==> src/rtl/replicator_if.sv <==
// Bundles the nibble inputs and the four registered status outputs of the replicator.
// Ports: a,b,c,d  nibble bits (a = MSB); out1 parity, out2 majority, out3 serial replica, busy run flag.
// The master drives the nibble and observes outputs; the slave is the replicator side.
interface replicator_if;
    logic a;
    logic b;
    logic c;
    logic d;
    logic out1;
    logic out2;
    logic out3;
    logic busy;

    modport master (
        output a, b, c, d,
        input  out1, out2, out3, busy
    );

    modport slave (
        input  a, b, c, d,
        output out1, out2, out3, busy
    );
endinterface

==> src/rtl/replicator.sv <==
// Purpose: registered parity/majority of a 4-bit nibble, plus a serial replay of the nibble
//          (MSB first, REPLICAS times back to back) started by any change of the nibble.
// Latency: out1/out2 one cycle after sampling; out3 bit a appears the cycle after the capture edge.
// Backpressure: none; while a run is in progress busy=1 and further changes are ignored, unless
//               REPLICATOR_RETRIGGER_EN is defined, in which case a change restarts the run.
// Ports: clk, rst_n (async active-low), bus (replicator_if.slave: a,b,c,d in; out1,out2,out3,busy out).
module replicator #(
    parameter int REPLICAS = 2
) (
    input  logic       clk,
    input  logic       rst_n,
    replicator_if.slave bus
);

`ifdef REPLICATOR_RETRIGGER_EN
    localparam bit RETRIG = 1'b1;
`else
    localparam bit RETRIG = 1'b0;
`endif

    localparam logic [3:0] REP_LAST = 4'(REPLICAS - 1);

    typedef enum logic {IDLE, SHIFT} state_t;

    state_t     state, state_n;
    logic [3:0] nib;
    logic [3:0] prev;
    logic [3:0] cap, cap_n;
    logic [1:0] bit_cnt, bit_n;
    logic [3:0] rep_cnt, rep_n;
    logic       out3_n, busy_n;
    logic       change;
    logic       last_bit;

    assign nib      = {bus.a, bus.b, bus.c, bus.d};
    assign change   = (nib != prev);
    // bit_cnt/rep_cnt name the bit currently on out3, so the run ends after this one.
    assign last_bit = (bit_cnt == 2'd3) && (rep_cnt == REP_LAST);

    // Parity, majority and the change-detect history run every cycle regardless of state.
    always_ff @(posedge clk or negedge rst_n) begin
        if (!rst_n) begin
            bus.out1 <= 1'b0;
            bus.out2 <= 1'b0;
            prev     <= 4'b0000;
        end else begin
            bus.out1 <= ^nib;
            bus.out2 <= ($countones(nib) >= 3);
            prev     <= nib;
        end
    end

    always_ff @(posedge clk or negedge rst_n) begin
        if (!rst_n) begin
            state    <= IDLE;
            cap      <= 4'b0000;
            bit_cnt  <= 2'd0;
            rep_cnt  <= 4'd0;
            bus.out3 <= 1'b0;
            bus.busy <= 1'b0;
        end else begin
            state    <= state_n;
            cap      <= cap_n;
            bit_cnt  <= bit_n;
            rep_cnt  <= rep_n;
            bus.out3 <= out3_n;
            bus.busy <= busy_n;
        end
    end

    always_comb begin
        state_n = state;
        cap_n   = cap;
        bit_n   = bit_cnt;
        rep_n   = rep_cnt;
        out3_n  = 1'b0;
        busy_n  = 1'b0;
        case (state)
            IDLE: begin
                if (change) begin
                    state_n = SHIFT;
                    cap_n   = nib;
                    bit_n   = 2'd0;
                    rep_n   = 4'd0;
                    out3_n  = nib[3];
                    busy_n  = 1'b1;
                end
            end
            SHIFT: begin
                if (RETRIG && change) begin
                    cap_n  = nib;
                    bit_n  = 2'd0;
                    rep_n  = 4'd0;
                    out3_n = nib[3];
                    busy_n = 1'b1;
                end else if (last_bit) begin
                    state_n = IDLE;
                end else begin
                    busy_n = 1'b1;
                    if (bit_cnt == 2'd3) begin
                        bit_n = 2'd0;
                        rep_n = rep_cnt + 4'd1;
                    end else begin
                        bit_n = bit_cnt + 2'd1;
                    end
                    // Bit index 3-bit_n: a first, d last.
                    out3_n = cap[~bit_n];
                end
            end
            default: state_n = IDLE;
        endcase
    end

endmodule

==> src/flat_wrapper.sv <==
// flat-port wrapper written by rule: the top's interface ports become plain ports
module replicator_flat 
#(
    parameter int REPLICAS = 2
)
  (clk, rst_n, bus_a, bus_b, bus_c, bus_d, bus_out1, bus_out2, bus_out3, bus_busy);
  replicator_if bus_i ();
  input  logic clk;
  input  logic rst_n;
  input wire logic [$bits(bus_i.a)-1:0] bus_a;
  input wire logic [$bits(bus_i.b)-1:0] bus_b;
  input wire logic [$bits(bus_i.c)-1:0] bus_c;
  input wire logic [$bits(bus_i.d)-1:0] bus_d;
  output wire logic [$bits(bus_i.out1)-1:0] bus_out1;
  output wire logic [$bits(bus_i.out2)-1:0] bus_out2;
  output wire logic [$bits(bus_i.out3)-1:0] bus_out3;
  output wire logic [$bits(bus_i.busy)-1:0] bus_busy;
  assign bus_i.a = bus_a;
  assign bus_i.b = bus_b;
  assign bus_i.c = bus_c;
  assign bus_i.d = bus_d;
  assign bus_out1 = bus_i.out1;
  assign bus_out2 = bus_i.out2;
  assign bus_out3 = bus_i.out3;
  assign bus_busy = bus_i.busy;
  replicator #(.REPLICAS(REPLICAS)) u_core (.clk(clk), .rst_n(rst_n), .bus(bus_i));
endmodule
==> config.mk <==
export PLATFORM = ihp-sg13g2
export DESIGN_NAME = replicator_flat
export DESIGN_NICKNAME = d
export VERILOG_FILES = /design/src/rtl/replicator_if.sv /design/src/rtl/replicator.sv /design/src/flat_wrapper.sv
export SDC_FILE = /design/constraint.sdc
export NUM_CORES = 1
export LEC_CHECK = 0
export BUFFER_PORTS_ARGS = -buffer_cell sg13g2_buf_2
export CORE_AREA = 18 18 81 84
export DETAILED_ROUTE_END_ITERATION = 6
export DIE_AREA = 0 0 99 102
export HOLD_SLACK_MARGIN = 0.05
export SLEW_MARGIN = 5
export SYNTH_ARGS = -nofsm -noshare
export SYNTH_HDL_FRONTEND = slang
export SYNTH_SLANG_ARGS = --single-unit
==> constraint.sdc <==
create_clock -name clk -period 3.53 [get_ports clk]
set_clock_uncertainty 0.2 [all_clocks]
set_input_delay 0.353 -clock clk [delete_from_list [all_inputs] [get_ports clk]]
set_output_delay 0.353 -clock clk [all_outputs]
set_load 0.05 [all_outputs]
==> impl_metrics.py, run 1 <==
metrics = {
    "final_layout": {
        "syn2layout_area_growth_pct": 10.7,
        "nets": 101,
        "regArea_um2": 882,
        "nFillCells": 263,
        "multiInputGateArea_um2": 577,
        "diodes": 0,
        "drive_above_1_share_pct": 16.8,
    },
    "die": {
        "die_w_um": 99,
        "ios": 10,
        "core_um2": 4010,
        "rows": 17,
        "dieArea_um2": 10100,
        "tap_cells": 0,
        "start_util_pct": 37.2,
        "die_h_um": 102,
    },
    "setup_path": {
        "worstSetupPathType": "input port to register",
        "reg2reg_slack_ns": 2.23,
        "worstPathArrival_ns": 1.19,
        "r2r_cells": 4,
        "max_stage_delay_ns": 0.28,
        "critical_path_required_ns": 3.40,
        "cp_cell_sequence": "buf_2 -> xor2_1 -> nor4_2 -> nor2_2 -> mux2_1",
        "crit_path_top_delay_cell": "nor4_2",
        "start_kind": "input port",
        "worst_setup_path_end_kind": "register",
        "crit_fanout": 8,
    },
    "timing": {
        "rsz0062_at_grt": "no",
        "setup_viol": 0,
        "slew_violations": 0,
        "slew_headroom_pct": 82.5,
        "max_freq_mhz": 760,
        "worst_pin_slew_ns": 0.438,
        "finalCritPeriodShare_pct": 37.3,
        "drv_fanout": 0,
        "finalCriticalPeriod_ns": 1.32,
        "holdWs_ns": 0.0838,
        "tns_ns": 0,
        "hold_viol": 0,
    },
    "clock_network": {
        "htreeDepth": 2,
        "cts_tree": "done",
        "cts_buffers": 5,
        "postCtsHoldBufs": 0,
        "clkSlewWorstSetupHoldPaths_ns": 0.05,
        "clock-sinks": 18,
        "clk_path_buf_depth": 2,
        "cts_setup_buffers": 0,
        "clockRootBuffer": "buf_2",
        "cts_resized": 0,
        "insertion_delay_ns": 0.20,
    },
    "place": {
        "dp.final_hpwl_um": 1670,
        "portBuffers": 9,
        "place_congestion": 0.451,
    },
    "synth": {
        "synth_warnings": 1,
        "synthCells": 76,
        "syn_area_per_cell_um2": 19.6,
        "synth.distinct_cells": 23,
        "ys_ff_latch": 18,
        "syn_area_um2": 1490,
        "ys_seq_area_share_pct": 59.1,
        "synth_fp_nets": 82,
    },
    "power": {
        "power_density_nw_per_um2": 404,
        "p_leak_nw": 151,
        "power_mw": 0.667,
        "ir_drop_mv": 1.43,
    },
    "outcome": {
        "status": "finished, final reports clean",
    },
    "drt": {
        "vias_per_cell": 6.07,
        "drt-total-wl_um": 2240,
        "wl_metal4_um": 45,
        "drc": 0,
        "drt-metal2-wl_um": 1320,
        "first_pass_iters": 4,
        "drt_iter0_markers": 30,
        "wl_per_cell_um": 23.6,
        "wl_metal3_um": 876,
        "ant_nets": 0,
        "num_vias": 577,
    },
    "global_routing": {
        "grt_pass1_vias": 595,
        "grt_pass1_wl_um": 3690,
        "antenna_found_initial": 0,
        "grt_max_degree": 9,
        "grt_overflow_total": 0,
        "track_usage_pct": 3.57,
    },
    "hold_path": {
        "hold_depth": 1,
        "hold_class": "input port to register",
    },
    "job": {
        "drv_cap": 0,
    },
}
## per-stage QoR
stage	setup WS, ns	utilization (%)	area [um2]	std cells
floorplan	2.24	-	1490	76
global placement	2.05	39.8	1600	88
detailed placement	2.00	39.8	1600	88
CTS	2.19	41.2	1650	95
global route	2.07	41.2	1650	95
finish	2.21	41.2	1650	95
## state kept, by name (all words and copies together) (netlist names)
signal           flops
u_core.bit_cnt       2
u_core.bus.out1      1
u_core.bus.out2      1
u_core.bus.out3      1
u_core.cap           4
u_core.prev          4
u_core.rep_cnt       4
u_core.state         1
## synthesized netlist by cell type (all sizes together)
master  instances  share of area [%]
nor3            1               0.61
a21o            1               0.85
or2             2                1.2
a21oi           5                3.0
dfrbpq         18                 59
or3             1               0.85
a221oi          1               0.97
mux2            5                6.1
and4            1               0.97
a22oi           1               0.73
xnor2           2                1.9
nor2            4                2.2
nand2b          1               0.61
nor4            2                2.2
nand3           2                1.2
inv             5                1.8
nand2           8                3.9
buf             1               0.49
xor2            6                5.8
o21ai           8                4.9
and2            1               0.61
## kinds of logic after synthesis
kind of cell	count (synthesis)	share of synthesized area (%)
AND/OR/NAND/NOR	23	14.3
flip-flops	18	59.1
AO/OA/AOI/OAI	16	10.4
XOR/XNOR	8	7.78
buffers and inverters	6	2.31
multiplexers	5	6.08
## worst paths after layout
check,startpoint,end
max in group asynchronous,rst_n,u_core.cap[3]
worst min-delay path,bus_d,u_core.prev[0]
worst max register to register,u_core.rep_cnt[0],u_core.bus.out3
min in group asynchronous,rst_n,u_core.prev[2]
worst min register to register,u_core.cap[3],u_core.cap[3]
worst max-delay path,bus_a,u_core.cap[1]
## critical path, delay by kind of cell
family / cells / cell delay (ns)
muxes: 1 / 0.16
and+or+nand+nor: 2 / 0.45
buffers and inverters: 1 / 0.10
xor gates and xnor gates: 1 / 0.13
## placed cells by master (no fill, tap or decap), types with 2 or more instances in the layout
| master | count |
|---|---|
| xnor2_1 | 2 |
| nand2_1 | 8 |
| mux2_1 | 5 |
| inv_1 | 7 |
| nand3_1 | 2 |
| or2_1 | 2 |
| dfrbpq_1 | 18 |
| buf_2 | 14 |
| buf_1 | 4 |
| a21oi_1 | 5 |
| o21ai_1 | 8 |
| nor2_1 | 3 |
| xor2_1 | 6 |
## layer usage
metal / share of wire, % / GRT usage (%) / up-vias
Metal5: 0 / 0 / -
Metal4: 2.0 / 0 / 0
Metal3: 39 / 5.20 / 13
Metal2: 59 / 9.50 / 249
Metal1: - / - / 315
## cell type report
type / count / area share [%]
Clock buffer: 5 / 2.74
Clock inverter: 2 / 0.659
Inverter: 5 / 1.65
Multi-Input combinational cell: 52 / 34.9
Sequential cell: 18 / 53.3
Timing Repair Buffer: 13 / 6.70
## power breakdown
part           switching, mW  internal [mW]
logic                  0.108         0.0817
clock network         0.0460         0.0298
registers             0.0301          0.371
Note: power is estimated with default switching activity, not from simulation.
==> run 2: changes to the inputs <==
- ABC_AREA: default -> 1
- clock period: 3.53 -> 1.3 ns (I/O delays scaled with it)
==> run 2 against run 1 <==
  * Sequential share of layout area is 3.8 points lower
  * Clock power grew to 2.6 times the previous value
  * Combinational power rose to 2.8 times the previous value
  * Cell area is 7.6% higher
  * Power rose to 2.7 times the previous value
  * Critical path depth increased by 2
  * Largest cell class unchanged
==> impl_metrics.py, run 2 <==
metrics = {
    "job": {
        "drv_cap": 0,
    },
    "synth": {
        "synth-compound-area-share_pct": 8.21,
        "syn_area_um2": 1500,
        "yosys.area_share.simple_pct": 21.9,
        "synth_common_cells": "nand2_1 (20), dfrbpq_1 (18), inv_1 (13)",
        "synth_fp_nets": 98,
        "synth_comb_area_leader": "simple AND/OR/NAND/NOR gates",
        "synth_xor_area_share_pct": 5.80,
        "synth_mux_area_share_pct": 0,
        "synthTopCellsByArea": "dfrbpq_1 (59%), nand2_1 (9.7%), xor2_1 (4.8%)",
        "synth_top_cell_area_share_pct": 58.7,
        "yosys.area.top_type": "dfrbpq_1",
        "synth-main-ff-cell": "dfrbpq_1",
        "synth.most_common_cell": "nand2_1",
        "synthCells": 92,
        "ys_ff_latch": 18,
        "ys_seq_area_share_pct": 58.7,
        "synth.distinct_cells": 15,
        "syn_area_per_cell_um2": 16.3,
        "synth_warnings": 1,
    },
    "final_layout": {
        "nFillCells": 254,
        "nets": 126,
        "regArea_um2": 882,
        "syn2layout_area_growth_pct": 18.4,
        "diodes": 0,
        "final_common_cell": "nand2_1",
        "drive_above_1_share_pct": 14.2,
        "final_core_util_pct": 44.3,
        "mostFrequentLayoutCells": "nand2_1 (20), dfrbpq_1 (18), inv_1 (15)",
        "top_regs": "u_core.cap: 4 flops, u_core.prev: 4 flops, u_core.rep_cnt: 4 flops",
        "multiInputGateArea_um2": 539,
    },
    "clock_network": {
        "clk_path_buf_depth": 2,
        "htreeDepth": 2,
        "clock-sinks": 18,
        "clkSlewWorstSetupHoldPaths_ns": 0.05,
        "cts_tree": "done",
        "clockRootBuffer": "buf_2",
        "cts_buffers": 5,
        "insertion_delay_ns": 0.19,
    },
    "hold_path": {
        "hp-start": "u_core.cap[2]",
        "hold_class": "register to register",
    },
    "timing": {
        "finalCriticalPeriod_ns": 1.13,
        "rsz0062_at_grt": "no",
        "worst_pin_slew_ns": 0.196,
        "finalCritPeriodShare_pct": 87.2,
        "max_freq_mhz": 882,
        "slew_violations": 0,
        "final.setup.worst_slack_ns": 0.166,
        "tns_ns": 0,
        "slew_headroom_pct": 92.2,
        "drv_fanout": 0,
        "holdWs_ns": 0.102,
        "hold_viol": 0,
        "setup_viol": 0,
    },
    "setup_path": {
        "reg2reg_from": "u_core.bit_cnt[0]",
        "worst_setup_path_end_kind": "register",
        "cp_cell_sequence": "nand2_1 -> inv_1 -> nor2_1 -> a21oi_1 -> nand2_2 -> buf_1 -> a21oi_1",
        "crit_top_cell": "a21oi_1",
        "critical_path_required_ns": 1.17,
        "crit_fanout": 6,
        "start_kind": "register",
        "worstSetupPathType": "register to register",
        "worstPathArrival_ns": 1.00,
        "max_stage_delay_ns": 0.23,
        "startpoint": "u_core.bit_cnt[0]",
        "crit_path_top_delay_cell": "dfrbpq_1",
    },
    "drt": {
        "wl_per_cell_um": 18.4,
        "drt-total-wl_um": 2210,
        "vias_per_cell": 5.39,
        "drc": 0,
        "num_vias": 647,
        "drt_iter0_markers": 33,
        "ant_nets": 0,
        "first_pass_iters": 4,
    },
    "die": {
        "ios": 10,
        "die_w_um": 99,
        "core_um2": 4010,
        "rows": 17,
        "tap_cells": 0,
        "dieArea_um2": 10100,
        "die_h_um": 102,
        "start_util_pct": 37.5,
    },
    "place": {
        "portBuffers": 9,
        "dp.final_hpwl_um": 1590,
        "place_congestion": 0.472,
        "dp_worst_setup_slack_ns": 0.145,
    },
    "power": {
        "ir_drop_mv": 5.83,
        "power_density_nw_per_um2": 1030,
        "p_leak_nw": 146,
    },
    "global_routing": {
        "track_usage_pct": 3.66,
        "grt_pass1_vias": 680,
        "use_metal3_pct": 5.95,
        "grt_util_metal4_pct": 0,
        "grt_max_degree": 9,
        "use_metal2_pct": 8.98,
        "grt_overflow_total": 0,
        "grt_pass1_wl_um": 3840,
        "grt_busiest_layer": "Metal2",
        "antenna_found_initial": 0,
    },
    "outcome": {
        "status": "finished, final reports clean",
    },
}
run 2: cell families after synthesis:
kind of cell	Yosys count
buf+inv	14
xor+xnor	6
flops	18
simple gates	41
compound gates	13
run 2: layout make-up:
class	count	area share, %
inverters	14	4.59
clock buffers	5	2.55
multi-input cells	60	30.3
flip-flops and latches	18	49.6
repair buffers	21	12.3
clock inverters	2	0.612
run 2: metal layers:
| metal | wire (um) | vias up | share of wire, % |
|---|---|---|---|
| Metal1 | - | 364 | - |
| Metal5 | 0 | - | 0 |
| Metal4 | 50 | 0 | 2.3 |
| Metal3 | 958 | 12 | 43 |
| Metal2 | 1200 | 271 | 54 |
run 2: worst max-delay path: cells and delay by family (launching register included):
family,cells,cell delay (ns)
buffers and inverters,2,0.17
AO/OA/AOI/OAI,2,0.17
AND/OR/NAND/NOR,3,0.25
flip-flops,1,0.23
run 2: power by group:
group | internal (mW) | total, mW | switching [mW]
logic | 0.208 | 0.530 | 0.321
registers | 1.01 | 1.10 | 0.0887
clock network | 0.0808 | 0.197 | 0.117
run 2: final timing paths:
kind	slack (ns)	to	depth (start not counted)
min reg2reg	0.10	u_core.cap[2]	2
min	0.10	u_core.cap[2]	2
max reg2reg	0.17	u_core.bit_cnt[0]	7
min in group asynchronous	0.32	u_core.cap[0]	2
max in group asynchronous	0.32	u_core.bit_cnt[0]	3
max	0.17	u_core.bit_cnt[0]	7
run 2: metrics by stage:
| stage | area (um2) | total power [mW] | std cells |
|---|---|---|---|
| finish | 1780 | 1.82 | 120 |
| global route | 1780 | 1.96 | 120 |
| CTS | 1740 | 1.81 | 116 |
| detailed placement | 1610 | 1.60 | 104 |
| global placement | 1610 | 1.60 | 104 |
| floorplan | 1500 | 1.48 | 92 |
run 2: what timing repair did:
| item | 4_1_cts | 5_1_grt |
|---|---|---|
| setup endpoints to repair | 0 | 5 |
| hold buffers | 5 | 1 |
| resized for setup | 0 | 1 |
| endpoints found under the hold margin | 14 | 1 |
| setup buffers | 0 | 4 |
==> run 3: changes to the inputs <==
- ABC_AREA: 1 -> 0
==> run 3 against run 2 <==
  * Global-route usage about the same
  * First-iteration DRC count down 15%
  * Cell count fell by 14%
  * Sequential share of layout area rose by 0.36 points
  * Die area stayed put
  * Critical path depth decreased by 2
  * Highest routed layer unchanged
==> impl_metrics.py, run 3 (same netlist as run 1, synthesis figures left out) <==
metrics = {
    "outcome": {
        "status": "finished, final reports clean",
    },
    "setup_path": {
        "start_kind": "register",
        "critical_path_required_ns": 1.17,
        "crit_top_cell": "a21oi_1",
        "cp_cell_sequence": "inv_1 -> nor4_1 -> buf_1 -> a21oi_1 -> a21oi_1",
        "worstPathArrival_ns": 1.00,
        "worstSetupPathType": "register to register",
        "path_buf_inv": 2,
        "worst_setup_path_end_kind": "register",
        "max_stage_delay_ns": 0.22,
        "crit_path_top_delay_cell": "nor4_1",
        "critPathTopFamily": "buffers and inverters",
        "crit_fanout": 4,
    },
    "final_layout": {
        "drive_above_1_share_pct": 15.5,
        "nFillCells": 247,
        "final_core_util_pct": 44.0,
        "syn2layout_area_growth_pct": 18.2,
        "top_regs": "u_core.cap: 4 flops, u_core.prev: 4 flops, u_core.rep_cnt: 4 flops",
        "diodes": 0,
        "final_area_um2": 1770,
        "fin_cells": 103,
        "nets": 109,
        "final_common_cell": "dfrbpq_1",
        "mostFrequentLayoutCells": "dfrbpq_1 (18), buf_2 (14), o21ai_1 (8), nand2_1 (8), inv_1 (7)",
    },
    "timing": {
        "drv_fanout": 0,
        "holdWs_ns": 0.118,
        "finalCriticalPeriod_ns": 1.13,
        "worst_pin_slew_ns": 0.213,
        "hold_viol": 0,
        "finalCritPeriodShare_pct": 87.2,
        "tns_ns": 0,
        "setup_viol": 0,
        "rsz0062_at_grt": "no",
        "max_freq_mhz": 882,
        "slew_headroom_pct": 91.5,
        "slew_violations": 0,
    },
    "clock_network": {
        "cts_setup_buffers": 0,
        "clockRootBuffer": "buf_2",
        "insertion_delay_ns": 0.19,
        "htreeDepth": 2,
        "cts_resized": 0,
        "clock-sinks": 18,
        "cts_tree": "done",
        "clkSlewWorstSetupHoldPaths_ns": 0.06,
        "postCtsHoldBufs": 6,
        "cts_buffers": 5,
        "clk_path_buf_depth": 2,
    },
    "global_routing": {
        "grt_overflow_total": 0,
        "track_usage_pct": 3.65,
        "grt_max_degree": 9,
        "grt_pass1_wl_um": 3860,
        "grt_pass1_vias": 638,
        "antenna_found_initial": 0,
    },
    "drt": {
        "drc": 0,
        "drt-total-wl_um": 2420,
        "vias_per_cell": 5.94,
        "drt_iter0_markers": 28,
        "num_vias": 612,
        "first_pass_iters": 4,
        "ant_nets": 0,
        "wl_per_cell_um": 23.5,
    },
    "power": {
        "p_leak_nw": 147,
        "power_density_nw_per_um2": 1030,
        "clockPowerShare_pct": 11.2,
        "p_int_mw": 1.33,
        "p_seq_share_pct": 60.8,
        "ir_drop_mv": 7.15,
        "p_switching_mw": 0.499,
        "switching_share_pct": 27.3,
        "combPwrFrac_pct": 28.0,
    },
    "place": {
        "place_area_um2": 1610,
        "dp_cells": 90,
        "portBuffers": 9,
        "dp.final_hpwl_um": 1580,
        "place_congestion": 0.451,
    },
    "die": {
        "start_util_pct": 37.2,
        "die_h_um": 102,
        "ios": 10,
        "rows": 17,
        "tap_cells": 0,
        "die_w_um": 99,
        "core_um2": 4010,
        "dieArea_um2": 10100,
    },
    "job": {
        "drv_cap": 0,
    },
    "hold_path": {
        "hold_class": "input port to register",
    },
}
==> run 3: cell count changes in the layout (fill, tap and decap cells not counted), moves of 2 or more <==
cell,previous run,this run
or2_1,0,2
nand3_1,5,2
mux2_1,0,5
inv_1,15,7
nand2_2,3,0
a22oi_1,3,1
nor2_1,9,3
a21oi_1,3,5
nand2_1,20,8
==> run 3: worst paths after layout <==
path | from | end | slack (ns) | cells after the start
worst min register to register | u_core.cap[0] | u_core.cap[0] | 0.12 | 1
worst max-delay path | u_core.rep_cnt[0] | u_core.bit_cnt[0] | 0.17 | 5
min in group asynchronous | rst_n | u_core.cap[3] | 0.32 | 2
worst min-delay path | bus_b | u_core.bus.out2 | 0.12 | 5
max in group asynchronous | rst_n | u_core.state | 0.30 | 3
worst max register to register | u_core.rep_cnt[0] | u_core.bit_cnt[0] | 0.17 | 5
==> run 3: metrics by stage <==
| stage | setup slack (ns) | total power, mW |
|---|---|---|
| after floorplan | 0.106 | 1.47 |
| after global placement | 0.120 | 1.61 |
| after detailed placement | 0.116 | 1.62 |
| after CTS | 0.174 | 1.83 |
| after global routing | 0.0870 | 1.92 |
| final | 0.166 | 1.83 |
==> run 3: worst min-delay path: stages <==
cell and delay (ns):
buf_2 0.07, o21ai_1 0.09, nand2_1 0.06, nand2_1 0.06, o21ai_1 0.04
==> run 3: area by class of cell <==
class	count	area [um2]	share of cell area, %
sequential	18	882	49.9
clock buffer	5	45.4	2.57
clock inverter	2	10.9	0.617
multi-input combinational	52	577	32.7
timing repair buffer	21	223	12.6
inverter	5	27.2	1.54
==> run 3: per-layer routing <==
metal   global-route usage, %  wire length [um]  vias to the layer above
Metal1                      -                 -                      329
Metal2                   10.2              1470                      279
Metal3                   4.91               942                        4
Metal5                      0                 0                        -
Metal4                      0                 5                        0
==> run 3: power by group through the flow <==
stage | logic [mW] | clock network [mW] | registers (mW)
3_5_place_dp | 0.495 | 0 | 1.12
2_1_floorplan | 0.325 | 0 | 1.15
5_1_grt | 0.566 | 0.230 | 1.12
4_1_cts | 0.512 | 0.211 | 1.11
3_3_place_gp | 0.495 | 0 | 1.12
6_report | 0.512 | 0.204 | 1.11
